## src/rtl/fib_stack.sv

```systemverilog
// Frame stack (LIFO) for the recursive Fibonacci engine: {c_code, data} frames.
// Define FIB_STACK_HWM_EN to add the hwm (high-water mark) output.
module fib_stack #(
  parameter int DW    = 16,
  parameter int DEPTH = 32
) (
  input  logic                     clk,
  input  logic                     rst,
  input  logic                     clr,
  input  logic                     push,
  input  logic                     pop,
  input  logic                     tos,
  input  logic [DW-1:0]            d_in,
  input  logic [1:0]               c_in,
  output logic [DW-1:0]            d_out,
  output logic [1:0]               c_code,
  output logic                     stack_empty,
  output logic                     stack_full,
  output logic [$clog2(DEPTH):0]   count,
`ifdef FIB_STACK_HWM_EN
  output logic [$clog2(DEPTH):0]   hwm,
`endif
  output logic                     ovf,
  output logic                     unf
);

  localparam int AW = $clog2(DEPTH);

  logic [DW+1:0] r_mem [DEPTH];
  logic [AW:0]   r_count;
  logic [DW-1:0] r_dout;
  logic [1:0]    r_code;
  logic          r_ovf;
  logic          r_unf;

  logic          w_empty;
  logic          w_full;
  logic [AW:0]   w_cm1;
  logic [AW-1:0] w_top;
  logic          w_we;
  logic [AW-1:0] w_waddr;
  logic          w_rd;
  logic          w_set_ovf;
  logic          w_set_unf;
  logic [AW:0]   w_cnt_nx;

  assign w_empty = (r_count == '0);
  assign w_full  = (r_count == (AW+1)'(DEPTH));
  assign w_cm1   = r_count - (AW+1)'(1);
  assign w_top   = w_cm1[AW-1:0];

  // A same-cycle push+pop replaces the top in place, so it is legal when full.
  always_comb begin
    w_we      = 1'b0;
    w_waddr   = r_count[AW-1:0];
    w_rd      = 1'b0;
    w_set_ovf = 1'b0;
    w_set_unf = 1'b0;
    w_cnt_nx  = r_count;
    if (!clr) begin
      if (push && pop) begin
        w_we = 1'b1;
        if (!w_empty) begin
          w_rd    = 1'b1;
          w_waddr = w_top;
        end else begin
          w_waddr   = '0;
          w_cnt_nx  = (AW+1)'(1);
          w_set_unf = 1'b1;
        end
      end else if (push) begin
        if (tos) begin
          w_rd      = !w_empty;
          w_set_unf = w_empty;
        end
        if (!w_full) begin
          w_we     = 1'b1;
          w_cnt_nx = r_count + (AW+1)'(1);
        end else begin
          w_set_ovf = 1'b1;
        end
      end else if (pop) begin
        if (!w_empty) begin
          w_rd     = 1'b1;
          w_cnt_nx = w_cm1;
        end else begin
          w_set_unf = 1'b1;
        end
      end else if (tos) begin
        w_rd      = !w_empty;
        w_set_unf = w_empty;
      end
    end
  end

  always_ff @(posedge clk) begin
    if (w_we) r_mem[w_waddr] <= {c_in, d_in};
  end

  always_ff @(posedge clk or posedge rst) begin
    if (rst) begin
      r_count <= '0;
      r_dout  <= '0;
      r_code  <= '0;
      r_ovf   <= 1'b0;
      r_unf   <= 1'b0;
    end else if (clr) begin
      r_count <= '0;
      r_ovf   <= 1'b0;
      r_unf   <= 1'b0;
    end else begin
      r_count <= w_cnt_nx;
      if (w_rd) {r_code, r_dout} <= r_mem[w_top];
      if (w_set_ovf) r_ovf <= 1'b1;
      if (w_set_unf) r_unf <= 1'b1;
    end
  end

`ifdef FIB_STACK_HWM_EN
  logic [AW:0] r_hwm;

  always_ff @(posedge clk or posedge rst) begin
    if (rst) begin
      r_hwm <= '0;
    end else if (clr) begin
      r_hwm <= '0;
    end else if (w_cnt_nx > r_hwm) begin
      r_hwm <= w_cnt_nx;
    end
  end

  assign hwm = r_hwm;
`endif

  assign d_out       = r_dout;
  assign c_code      = r_code;
  assign count       = r_count;
  assign ovf         = r_ovf;
  assign unf         = r_unf;
  assign stack_empty = w_empty;
  assign stack_full  = w_full;

endmodule
```

## config.mk

```make
export PLATFORM = asap7
export DESIGN_NAME = fib_stack
export DESIGN_NICKNAME = d
export VERILOG_FILES = /design/src/rtl/fib_stack.sv
export SDC_FILE = /design/constraint.sdc
export NUM_CORES = 1
export LEC_CHECK = 0
export BUFFER_PORTS_ARGS = -buffer_cell BUFx2_ASAP7_75t_R
export CAP_MARGIN = 15
export CORE_MARGIN = 1.5
export CORE_UTILIZATION = 57
export CORNER = TC
export DETAILED_ROUTE_END_ITERATION = 12
export GPL_TIMING_DRIVEN = 0
export PLACE_DENSITY_LB_ADDON = 0.2
export SYNTH_ARGS = -nofsm -noshare
export SYNTH_HDL_FRONTEND = slang
export SYNTH_SLANG_ARGS = --single-unit
```

## constraint.sdc

```tcl
# times in ps, capacitances in fF
create_clock -name clk -period 333 [get_ports clk]
set_input_delay 66.6 -clock clk [delete_from_list [all_inputs] [get_ports clk]]
set_output_delay 66.6 -clock clk [all_outputs]
set_load 0.5 [all_outputs]
```

# [Word-level counts from Yosys, hierarchy flattened]
# Memory sizes are Yosys's and may differ from the RTL's. A register that Yosys moved wholly into a read port is not among the register bits.
# Cells that the tools add are included.
[word_totals] ram_bits=576 elab_cells=55 inputBits=24 out_inout_bits=28 regBits=8 n_memories=1
[op_classes] bitwise=1 n_reduce_logical=8 mux=36 n_eq_ne=4 addsub=2
[mem_list] name="r_mem" depth=32 width=18 rd=1 rd_ports_with_merged_regs=1 wr=1 line_no="29" rtl="logic [DW+1:0] r_mem [DEPTH];"
[ops] op="$mux 6" count=7
[ops] op="$mux 1" count=26
[ops] op="$mux 5" count=3
[ops] op="$ne 4x3->1 const B" count=2
[ops] op="$add 6x1->6 const B" count=1
[ops] op="$eq 6x6->1 const B" count=1
[ops] op="$logic_not 6->1" count=1
[ops] op="$sub 6x1->6 const B" count=1
[ops] op="$reduce_and 4->1" count=1
[ops] op="$reduce_bool 2->1" count=2
[ops] op="$reduce_bool 4->1" count=1
[ops] op="$ne 3x3->1 const B" count=1
[ops] op="$reduce_and 2->1" count=1
[ops] op="$logic_and 1x1->1" count=1
[ops] op="$logic_not 1->1" count=1
[ops] op="$not 1->1" count=1

# [Depth between registers and ports, before layout]
# Gate-level depths: netlist of the first run.
[logic_depth] depth_word=8 ltp_mapped=11 mapped_depth_nobuf=7

# [Least setup slack after synthesis of the first run]
# Ideal clock, no wire load.
[synth_timing] path_type="reg-to-reg" start="reg r_count[1], in the netlist count[1]" end="mem r_mem[17][15] (netlist bit)" setup_time_ps=18.0 n_path_buf=3 path_stages_with_launch=10 setup_slack_ps=-33.5 period_less_slack_ps=366.5 required_ps=315.0 arrival_time_ps=348.5 cell_sequence="DFFASRHQNx1 > BUFx6f > AND2x2 > AND4x1 > XNOR2x2 > OR4x1 > BUFx2 > BUFx2 > NAND2x1 > OA21x2"
[synth_via] elab_chain_cells=7 word_cells_on_any_way=12 classes_between="add/sub (1); eq/ne (1); mux (9); reduce/logical (1)"
[synth_rtl] element="from (decl)" line_no="30" rtl="logic [AW:0] r_count;"
[synth_rtl] element="from (signal assigned)" line_no="112" rtl="r_count <= w_cnt_nx;"
[synth_rtl] element="$eq 6x6->1" line_no="48" rtl="assign w_full = (r_count == (AW+1)'(DEPTH));"
[synth_rtl] element="$mux 1" line_no="76" rtl="if (!w_full) begin"
[synth_rtl] element="$mux 1" line_no="71" rtl="end else if (push) begin"
[synth_rtl] element="$mux 1" line_no="61" rtl="if (push && pop) begin"
[synth_rtl] element="$mux 1" line_no="60" rtl="if (!clr) begin"
[synth_rtl] element="$mux 1" line_no="97" rtl="if (w_we) r_mem[w_waddr] <= {c_in, d_in};"
[synth_rtl] element="$mux 1 (not written as such)" line_no="97"
[synth_rtl] element="to (decl)" line_no="29"
# Several ways; a longest one is shown, not always the timed one.

# [Final worst setup path of the first run]
[layout_timing] start="reg r_count[1], in the netlist count[1]" end="reg r_dout[15], in the netlist d_out[15]"
[layout_via] elab_chain_cells=8 word_cells_on_any_way=10 classes_between="add/sub (1); mux (6); reduce/logical (3)"
[layout_rtl] element="$logic_not 6->1" line_no="47" rtl="assign w_empty = (r_count == '0);"
[layout_rtl] element="$logic_not 1->1" line_no="73, 90"
[layout_rtl] element="$mux 1" line_no="72, 89"
[layout_rtl] element="$mux 1" line_no="82" rtl="end else if (pop) begin"
[layout_rtl] element="$mux 1" line_no="71"
[layout_rtl] element="$mux 1" line_no="61"
[layout_rtl] element="$mux 1" line_no="60"
[layout_rtl] element="$reduce_and 2->1 (no source line)"
[layout_rtl] element="to (signal assigned)" line_no="113" rtl="if (w_rd) {r_code, r_dout} <= r_mem[w_top];"
[layout_rtl] element="to (decl)" line_no="31" rtl="logic [DW-1:0] r_dout;"
# Several ways; a longest one is shown, not always the timed one.
# A chain may end at the register's enable or synchronous reset.

==> results.txt, run 1 <==
- The run finished, with violations left.
- Violated checks: setup timing
- Number of fill cells: 3,560
- Fin Clk Skew: 10.1 ps
- Data arrives at the worst endpoint at 480 ps.
- Kind of end point of the critical path: register
* Cell breakdown of the critical path: BUFx6f, INVx2, AND2x2, BUFx6f, BUFx3, AOI221x1, OA211x2, OR3x1, OA211x2
- M2 usage in global routing: 0.398
- The worst pin sits at a relative slew slack of 0.182.
- After detailed routing, the number of vias per cell comes to 9.28.
* Post-Synthesis Cells: 3,187
- Cell internal power was estimated by the tool at 6740 µW.
- Leaving out fill and tap cells, the most frequent cell in the layout is DFFHQNx1.
- Worst-path fanout max: 10
* Final critical-path setup slack: -61.5 ps
- Summed over all cells, the static leakage comes to 0.502 µW.
* Clock Sinks: 602
- IR analysis of the VDD net gives a maximum drop of 11.0 mV.
* Overall die height: 30.1 µm
- The initial utilization of the core area, before any placement, comes to 0.580.
- Highest-count cells in the layout ignoring fill and taps: 576 x DFFHQNx1, 379 x AO21x1, 331 x OA21x2, 307 x NAND2x1, 187 x INVx1
* Switching part of the total power: 0.357
- Summed over all nets, the half-perimeter wirelength after detailed placement is 10,600 µm.
* H-Tree Depth: 2
- For this design the total switching power over the nets is 3740 µW.
- Maximum clock rate: 2540 MHz
- Entering global routing, the biggest net connects 27 pins.
* Class of the tightest hold or removal check: input pin to register
- Overall die width: 30.1 µm
* # Max-Cap Violations: 0
- Core area: 723 µm²
- M4 track demand over resource in global routing: 0.103
- Final routed wire length divided by cell count: 4.09 µm
- Avg Inst Size Synth: 0.132 µm²
- The number of pins with negative max-slew slack in the final report was 0.
- Tmin final: 394 ps
* Tightest Pin Transition: 262 ps
* Overall routing resource usage: 0.192
- For this run, global-route usage on M3 was measured as 0.360.
* Number of rows in the core area: 99
- Vias after detailed routing: 34,500
* Total congestion overflow after global routing: 0
- Fraction of layout instances using a drive strength above 1: 0.390
- Relative to the synthesized area, the layout overhead comes to 15.5%.
- Setup repair after global routing missed its margin: true
* Yosys reg bits: 602
* Worst-Skew Late Latency: 97 ps
* Bufs and invs on worst path: 4
* Synthesized cell area: 419 µm²
* Most used DFF post-synth: DFFHQNx1
- Sequential fraction of design power: 0.385
* Post-layout util: 0.670
- Post-synth cell types: 45
- The first detailed-routing pass took 6 iterations.
* NumNets Final: 3,472
* DRC: 0
* Library cell contributing the largest single delay on the critical path: DFFASRHQNx1
- After synthesis, the share of flip-flops with an asynchronous set or reset is 0.0432.
- For the worst setup path, the data required time is 419 ps.
- The share of total power dissipated in combinational logic is 0.458.
- Die outline area: 907 µm²
- Top-level port count: 52
- Final routed wirelength across all metal layers: 15,200 µm
- Dividing the final minimum period by the clock period gives 1.18.
- In this run the most used layer during global routing was M2.
* Post-CTS clock slew at the launch and capture registers of the worst setup and hold paths: 18 ps
* Power density relative to cell area: 21,700 nW/µm²
* Type of element launching the critical path: register
* Dominant delay contributor by cell family on the critical path: compound AO/OA/AOI/OAI gates
- For this run, the number of Yosys warnings is 1.
- By startpoint and endpoint, the worst setup path is classified as register to register.
* Worst slack at placement: -88.4 ps
- The number of failing hold endpoints at the final stage was 0.
* Sequential element share of the synthesized area: 0.424
- Biggest cell delay along the critical path: 76 ps
- In this run, the number of DRC markers left after iteration 0 of detailed routing was 1,005.
- Clk Tree Root Cell: BUFx8
- First-pass GRT wire length: 20,200 µm
* Final weighted congestion of routability-driven global placement: 0.775
- Vias in the first global route: 28,900
* Port Buf Inserts: 49
- TritonCTS built the clock tree.
- Total power for the finished layout comes to 10,500 µW.
- No sink is reached through more buffers than the 3 on the longest clock path.
- The count of nets left with antenna violations once routing finished came out at 0.
- Setup violations remaining at the end of the flow were counted as 605.
- The share of total power dissipated in the clock network is 0.158.
* CTS Buf Count: 34
- Antenna cells: 0
## routing by layer
layer | share of wire | up-vias | routed length [µm]
M7 | 0.0091 | - | 139
M5 | 0.063 | 90 | 964
M3 | 0.44 | 3914 | 6730
M6 | 0.0070 | 23 | 107
M2 | 0.28 | 18500 | 4310
M1 | - | 11400 | -
M4 | 0.19 | 603 | 2960
## area by class of cell
class | count | area (µm²) | area share
Timing Repair Buffer | 203 | 21.2 | 0.0438
Tie cell | 26 | 1.14 | 0.00235
Clock buffer | 51 | 13.6 | 0.0282
Sequential cell | 602 | 178 | 0.367
Multi-Input combinational cell | 2079 | 214 | 0.443
Clock inverter | 8 | 0.933 | 0.00193
Buffer | 307 | 39.0 | 0.0805
Inverter | 195 | 8.84 | 0.0182
Tap cell | 248 | 7.23 | 0.0149
## power by group through the flow
stage / sequential, µW / clock, µW / combinational [µW]
after floorplan: 3980 / 0 / 3350
after global placement: 4070 / 0 / 4150
after detailed placement: 4080 / 0 / 4190
after CTS: 4010 / 1630 / 4570
after global routing: 4060 / 1690 / 4840
final: 4030 / 1660 / 4800
## path summary, 6_finish.rpt
kind	start	to	slack [ps]	depth (start not counted)
setup / recovery	count[1]	d_out[15]	-61	9
max in group asynchronous	rst	c_code[1]	250	2
hold / removal	d_in[2]	r_mem[6][2]	10	2
hold reg to reg	r_mem[23][9]	r_mem[23][9]	51	1
min in group asynchronous	rst	d_out[0]	31	2
setup reg to reg	count[1]	d_out[15]	-61	9
## what timing repair did
action | CTS | global route
gates resized for setup | 420 | 108
setup endpoints to repair | 606 | 605
setup buffers | 73 | 44
pin swaps | 59 | 30
hold buffers | 1 | 0
endpoints found under the hold margin | 1 | 0
gates cloned | 19 | 19
## cells in the mapped netlist (28+ instances only)
library cell	number	area share
AND2x2	152	0.032
AND3x1	171	0.036
AO21x1	382	0.080
AO32x1	34	0.0095
BUFx2	251	0.044
BUFx3	42	0.0088
DFFHQNx1	576	0.40
INVx1	193	0.020
NAND2x1	368	0.077
NOR2x1	158	0.033
OA211x2	64	0.018
OA21x2	331	0.081
OA22x2	45	0.016
OAI21x1	66	0.018
OR3x1	38	0.0079
OR4x1	28	0.0068
## flip-flops by register name, indices dropped and copies added (netlist names)
register  cells
ovf           1
d_out        16
unf           1
c_code        2
r_mem       576
count         6
## worst register-to-register path: stages (launching register included)
cell         delay, ps
DFFASRHQNx1         76
BUFx6f              32
INVx2               21
AND2x2              28
BUFx6f              22
BUFx3               52
AOI221x1            34
OA211x2             47
OR3x1               36
OA211x2             38
## through the flow
step | instances | setup TNS (ps) | hold WS, ps | instance area (µm²)
2_1_floorplan | 3212 | -2982 | 49.3 | 424
3_3_place_gp | 3509 | -29308 | 50.6 | 434
3_5_place_dp | 3509 | -30706 | 51.2 | 434
4_1_cts | 3658 | -13472 | 5.13 | 474
5_1_grt | 3719 | -19894 | 4.45 | 484
6_report | 3719 | -20820 | 9.85 | 484
## cells by family after synthesis
group,Yosys count,synth area share
and+or+nand+nor,967,0.205
buffers and inverters,507,0.0792
DFF,602,0.424
AOI/OAI and AO/OA,1101,0.288
other,1,0.000104
xor gates and xnor gates,9,0.00344
Power figures use the tool's default switching activity.
==> inputs of run 2 (changes only) <==
Settings changed: MAX_ROUTING_LAYER from default to M5.
==> run 2 against run 1 <==
Against the previous run:
- the run still ends with setup timing unresolved
- cell count grew 0.30%
- register-to-register slack improved by 2 ps
- sequential power about the same
- first-iteration DRC count increased by 2.7%
- critical path depth did not move
- non-clock buffer count is 10 higher
- sequential cell count is the same
- global-route usage increased by 6.2 points
- critical endpoint is now d_out[14]
- largest cell class unchanged
- total power rose by 0.56%
- routed wire length grew 1.0%
- via count did not move
==> results.txt, run 2 (synthesis gave the netlist of run 1 again) <==
* Reg2Reg Capture Point: d_out[14]
- Static timing analysis puts the maximum clock frequency at 2550 MHz.
- The first global-routing pass estimated 20,600 µm of wire.
- In this run the power spent charging and discharging nets is 3780 µW.
- Final routed wire length divided by cell count: 4.12 µm
* Total power: 10,500 µW
- Adding up every negative setup slack in the final design gives -22,157 ps.
- Across the run, the number of max-cap violations was 0.
- Kind of end point of the critical path: register
* Fin Clk Skew: 10.7 ps
- Overall die height: 30.1 µm
- Dominant delay contributor by cell family on the critical path: buffers and inverters
- Setup repair after global routing could not meet its margin everywhere.
* Required time of the worst setup path: 408 ps
* Violated checks: setup timing
- Drt first-iter violations: 1,032
* Maximum root-to-sink buffer count: 3
- Int Power: 6760 µW
- Buffers inserted during clock tree synthesis total 34.
- Core area: 723 µm²
- Clock Sinks: 602
- The net count of the finished layout is 3,481.
- For the worst setup path, the data arrival time is 468 ps.
* H-Tree Depth: 2
- The min-delay analysis places its worst path in the category input pin to register.
* Tmin final: 393 ps
- Port Buf Inserts: 49
* Bufs and invs on worst path: 3
* DP HPWL: 10,700 µm
- Switching part of the total power: 0.358
- Die outline area: 907 µm²
- Of all nets on the critical path, the largest fanout is 10.
- Portion of total power attributed to the clock network: 0.158
- The library cell used most frequently in the layout, excluding fill and tap cells, is DFFHQNx1.
- The worst register-to-register path begins at count[1].
- For this design the top-level I/O count stands at 52.
* Type of element launching the critical path: register
- IR analysis of the VDD net gives a maximum drop of 12.2 mV.
- Combinational share of power: 0.459
- Library cell contributing the largest single delay on the critical path: DFFASRHQNx1
- Sequential fraction of design power: 0.384
- Dividing the detail-routed via count by the number of cells gives 9.25.
* Starting density of the core: 0.580
* Max reg flops: 576
- Reg-to-reg slack, setup: -60 ps
* Cell breakdown of the critical path: BUFx2, BUFx3, BUFx4f, AND2x2, AO21x1, AND2x2, OR4x1, OAI22x1, OA221x2
* Biggest register: r_mem
* Final clock period utilization by the worst path: 1.18
* Tightest Pin Transition: 264 ps
* Pin count of the biggest net entering global routing: 27
- Result of the run: finished with violations
- The count of nets left with antenna violations once routing finished came out at 0.
- Final critical-path setup slack: -59.8 ps
* Final routed wirelength across all metal layers: 15,400 µm
- Setup violations remaining at the end of the flow were counted as 605.
- Static Leak: 0.505 µW
- Highest-count cells in the layout ignoring fill and taps: 576 x DFFHQNx1, 381 x AO21x1, 331 x OA21x2, 296 x NAND2x1, 187 x INVx1
- Relative to the synthesized area, the layout overhead comes to 16.0%.
* Final weighted congestion of routability-driven global placement: 0.918
* Origin of the worst setup path: count[1]
* Overall die width: 30.1 µm
- The repair_antennas step left the layout with diodes totalling 0.
* Hold violation count in the final report: 0
- For this run, the total global-route usage over all layers was measured as 0.254.
- Fraction of layout instances using a drive strength above 1: 0.397
- Crit. path cell count: 9
* Register-to-Register Path Depth: 9
- Dominant cell type by count on the critical path: AND2x2
* Biggest cell delay along the critical path: 72 ps
- TritonCTS built the clock tree.
* DRC: 0
* Worst slack at placement: -91.2 ps
- The number of global-route vias before repair came to 29,200.
* DRT Pass-1 Iters: 5
* Relative slew margins: 0.174
- Total congestion overflow after global routing: 0
- Final Max Tran Viols: 0
- Following the worst setup path forward leads to its endpoint at d_out[14].
- Dividing total power by cell area gives a power density of 21,700 nW/µm².
- Number of fill cells: 3,545
* Clk Tree Root Cell: BUFx8
- After clock tree synthesis, the clock-pin slew on the worst setup and hold paths is 19 ps.
- Vias after detailed routing: 34,500
- Worst-Skew Late Latency: 99 ps
- The initialized floorplan defines 99 standard-cell rows.
- Critical path start-end classification: register to register
[run 2: final cells by class]
| cell class | instances | area (µm²) | area share |
|---|---|---|---|
| flip-flops and latches | 602 | 178 | 0.366 |
| well taps | 248 | 7.23 | 0.0149 |
| clock inverters | 6 | 0.685 | 0.00141 |
| plain buffers | 302 | 37.8 | 0.0778 |
| multi-input cells | 2078 | 215 | 0.443 |
| tie cells | 26 | 1.14 | 0.00234 |
| repair buffers | 218 | 23.5 | 0.0483 |
| clock buffers | 55 | 14.0 | 0.0287 |
| inverters | 195 | 8.85 | 0.0182 |
[run 2: worst min-delay path by stage]
stage                  startpoint             to  slack, ps  depth (start not counted)
detailed placement    r_mem[7][4]    r_mem[7][4]         51                          1
global placement    r_mem[23][17]  r_mem[23][17]         51                          1
floorplan             r_mem[7][0]    r_mem[7][0]         49                          1
global route              d_in[2]    r_mem[6][2]          5                          2
CTS                       d_in[2]    r_mem[6][2]          5                          2
finish                    d_in[2]    r_mem[5][2]          9                          2
[run 2: metal layers]
metal | wire [µm] | GRT usage | up-vias
M1 | - | - | 11400
M2 | 4430 | 0.414 | 18600
M3 | 7100 | 0.381 | 3915
M4 | 2980 | 0.0966 | 531
M5 | 841 | 0.0683 | 0
M6 | 0 | - | 0
M7 | 0 | - | -
[run 2: power groups by stage]
stage               clock network, µW  registers, µW  logic (µW)
floorplan                           0           3980        3350
global placement                    0           4070        4160
CTS                              1640           4040        4540
finish                           1660           4050        4840
detailed placement                  0           4080        4200
global route                     1700           4070        4870
[run 2: metrics by stage]
stage / instances / instance area (µm²) / util / hold slack (ps)
floorplan: 3212 / 424 / - / 49.3
global placement: 3509 / 434 / 0.601 / 50.6
detailed placement: 3509 / 434 / 0.601 / 51.5
CTS: 3687 / 479 / 0.663 / 5.47
global route: 3730 / 486 / 0.672 / 4.67
finish: 3730 / 486 / 0.672 / 9.50
[run 2: repair_timing]
action | CTS | global route
gates cloned | 25 | 9
gates resized for setup | 458 | 94
setup buffers | 94 | 42
pin swaps | 55 | 15
hold buffers | 1 | 0
endpoints found under the setup margin | 606 | 605
hold endpoints to repair | 1 | 0
[run 2: worst reg2reg max path, stage by stage (launching register included)]
cell	delay [ps]
DFFASRHQNx1	72
BUFx2	35
BUFx3	39
BUFx4f	43
AND2x2	32
AO21x1	23
AND2x2	21
OR4x1	50
OAI22x1	28
OA221x2	27
==> inputs of run 3 (changes only) <==
Settings changed: ABC_AREA from default to 1.
==> run 3 against run 2 <==
Against the previous run:
- the run still ends with setup timing unresolved
- non-clock buffer count is 70 higher
- combinational power rose by 7.4%
- cell count rose by 27%
- sequential power shrank 9.1%
- global-route usage fell by 3.5 points
- first-iteration DRC count down 29%
- utilization decreased by 0.98 points
- critical path type unchanged
==> results.txt, run 3 <==
- Reg2Reg Capture Point: r_mem[28][6]
- Fin Clk Skew: 11.4 ps
* Last element of the critical path: r_mem[28][6]
- The number of global-route vias before repair is 32,800.
- Port Buf Inserts: 32
- Clock tree from TritonCTS: done
- Counting flops with an async set or reset pin after synthesis yields a share of 0.0432.
- Setup slack on the critical path of the routed design comes to -60.2 ps.
- Type of element launching the critical path: register
- Entering global routing, the biggest net connects 27 pins.
* Crit. path cell count: 13
- Final routed wirelength across all metal layers: 16,500 µm
- Count of yosys warnings during synthesis: 1
- For this design the static power due to leakage is 0.583 µW.
* Worst-Skew Late Latency: 99 ps
- Starting density of the core: 0.575
- Violated checks: setup timing
- Worst ir drop on vdd: 6.61 mV
* Final weighted congestion of routability-driven global placement: 0.745
- Clock tree synthesis found a total of 602 sinks.
- Across every metal layer, demand over resource in global routing totals 0.219.
- Setup violations remaining at the end of the flow were counted as 603.
- Overall power consumption after layout is estimated at 10,700 µW.
- In this run the worst setup path begins at count[0].
* Maximum root-to-sink buffer count: 3
- Pin placement for this block handled 52 I/O pins.
- Total congestion overflow after global routing: 0
- Dividing the detail-routed via count by the number of cells gives 8.44.
* R2r startpoint: count[0]
- DP HPWL: 11,300 µm
* Max reg flops: 576
* Total placed instance area: 535 µm²
- Number of rows in the core area: 111
* Remaining number of nets flagged by the antenna check after routing: 0
* Yosys reg bits: 602
* Top area cells in the synthesized netlist: DFFHQNx1 32%, OAI21x1 24%, NAND3x1 9.1%, NAND2x1 7.3%, INVx1 5.7%
* Vias after detailed routing: 40,000
* Most used DFF post-synth: DFFHQNx1
- Most frequent standard cell in the layout excluding fill and tap cells: OAI21x1
- Synthesis produced 4,141 cells.
- Hold violation count in the final report: 0
* Synth-to-Final Area Change: 15.1%
- Result of the run: finished with violations
- Dominant delay contributor by cell family on the critical path: buffers and inverters
* Biggest register: r_mem
- The floorplan step set the die width to 33.2 µm.
- # Max-Cap Violations: 0
- Synthesized cell area: 521 µm²
* Setup repair after global routing missed its margin: true
- In this run the vertical extent of the chip is 33.2 µm.
- Reg-to-reg slack, setup: -60 ps
* Relative slew margins: 0.0821
- Of the cells placed in the final design, the portion with a size suffix greater than 1 is 0.219.
- The die covers 1100 µm².
- Most instantiated library cell after synthesis: OAI21x1
* Most frequent cells after synthesis: 1,071 x OAI21x1, 681 x INVx1, 576 x DFFHQNx1
* Cell breakdown of the critical path: BUFx6f, AND2x4, BUFx3, AOI21x1, NOR2x1, AOI21x1, BUFx6f, NOR2x2, NAND2x2, BUFx6f, BUFx6f, OAI21x1, NAND2x1
* Clk Tree Root Cell: BUFx8
* Critical path start-end classification: register to register
- The number of pins with negative max-slew slack in the final report came to 0.
* Maximum clock rate: 2540 MHz
* Post-CTS clock slew at the launch and capture registers of the worst setup and hold paths: 17 ps
- In this design, the stage delay of the slowest critical-path cell is 77 ps.
- Class of the tightest hold or removal check: input pin to register
- Final routed wire length divided by cell count: 3.47 µm
- In this design, the critical path's most frequently occurring cell is BUFx6f.
- The first detailed-routing pass took 4 iterations.
- DRC: 0
- Worst-path fanout max: 5
* Number of fill cells: 4,622
- Antenna cells: 0
- Drt first-iter violations: 731
- In this run the mean area of a mapped cell was 0.126 µm².
- Summed over all instances, the cell type with the most area after synthesis is DFFHQNx1.
- Fraction of synthesized cell area taken by the top area cell type: 0.323
- Non-Filler Cell Area, Final: 599 µm²
- For this run, the post-layout net count is 4,465.
* Required time of the worst setup path: 411 ps
- Post-synth cell types: 34
* Power density relative to cell area: 17,800 nW/µm²
* Highest-count cells in the layout ignoring fill and taps: 1,071 x OAI21x1, 675 x INVx1, 576 x DFFHQNx1, 425 x NAND2x1, 272 x NAND3x1
* H-Tree Depth: 2
- CTS hold repair buffers: 0
- CTS Buf Count: 36
- First-pass GRT wire length: 22,200 µm
- Tightest Pin Transition: 294 ps
- The worst register-to-register path has a depth of 13.
- The share of the Yosys chip area taken by registers is 0.342.
- Dividing the final minimum period by the clock period gives 1.18.
* Worst endpoint data arrival time: 471 ps
* Core area: 905 µm²
- Library cell contributing the largest single delay on the critical path: DFFASRHQNx1
- Kind of end point of the critical path: register
- Bufs and invs on worst path: 5
- The routed design could run at a clock period as short as 393 ps.
[run 3: power breakdown]
group	switching, µW	leakage [µW]	internal [µW]	total, µW
registers	337	0.132	3350	3680
clock network	823	0.0244	966	1790
logic	3320	0.426	1880	5200
[run 3: logic make-up (layout without fill, tap and decap cells)]
group           Yosys count  in the layout  share of synthesized area
compound gates         1473           1473                      0.328
buf+inv                1050           1343                      0.112
simple gates           1015           1022                      0.218
flops                   602            602                      0.342
other cells               1             26                  0.0000840
[run 3: tightest hold or removal path, stage by stage]
cell     delay (ps)
BUFx2            21
NOR2x1           20
OAI21x1          10
OAI21x1           9
[run 3: metrics by stage]
step	cells	util	hold WS (ps)	setup TNS [ps]	setup slack [ps]
floorplan	4166	-	58.5	-24362	-48.8
global placement	4476	0.592	59.4	-72711	-144
detailed placement	4476	0.592	60.4	-73822	-145
CTS	4652	0.640	12.6	-18182	-37.3
global route	4744	0.662	14.0	-31127	-65.3
finish	4744	0.662	18.1	-28763	-60.2
[run 3: area by class of cell]
cell class	instances	area, µm²	area share
Buffer	360	48.4	0.0807
Clock buffer	53	15.0	0.0250
Clock inverter	10	1.31	0.00219
Inverter	690	30.7	0.0513
Multi-Input combinational cell	2495	291	0.485
Sequential cell	602	178	0.297
Tap cell	278	8.11	0.0135
Tie cell	26	1.14	0.00190
Timing Repair Buffer	230	26.4	0.0440
[run 3: how the worst min path moves through the flow]
| stage | startpoint | endpoint | slack [ps] | cells after the start |
|---|---|---|---|---|
| 2_1_floorplan | r_mem[19][12] | r_mem[19][12] | 59 | 3 |
| 6_report | clr | count[5] | 18 | 4 |
| 5_1_grt | clr | unf | 14 | 3 |
| 3_3_place_gp | r_mem[19][12] | r_mem[19][12] | 59 | 3 |
| 4_1_cts | tos | unf | 13 | 3 |
| 3_5_place_dp | r_mem[18][9] | r_mem[18][9] | 60 | 3 |
[run 3: repair_timing]
item / in CTS / in global routing
pin swaps: 84 / 54
setup buffers: 90 / 63
setup endpoints to repair: 605 / 603
endpoints found under the hold margin: 0 / 0
cloned: 23 / 29
resized for setup: 502 / 204
[run 3: layer usage]
metal  global-route usage  part of all wire  wire (µm)  vias to the layer above
M7                      -                 0          0                        -
M6                      -                 0          0                        0
M5                 0.0376             0.037        615                        0
M4                 0.0402              0.14       2270                      386
M3                  0.353              0.50       8180                     3417
M2                  0.387              0.33       5410                    22400
M1                      -                 -          -                    13800
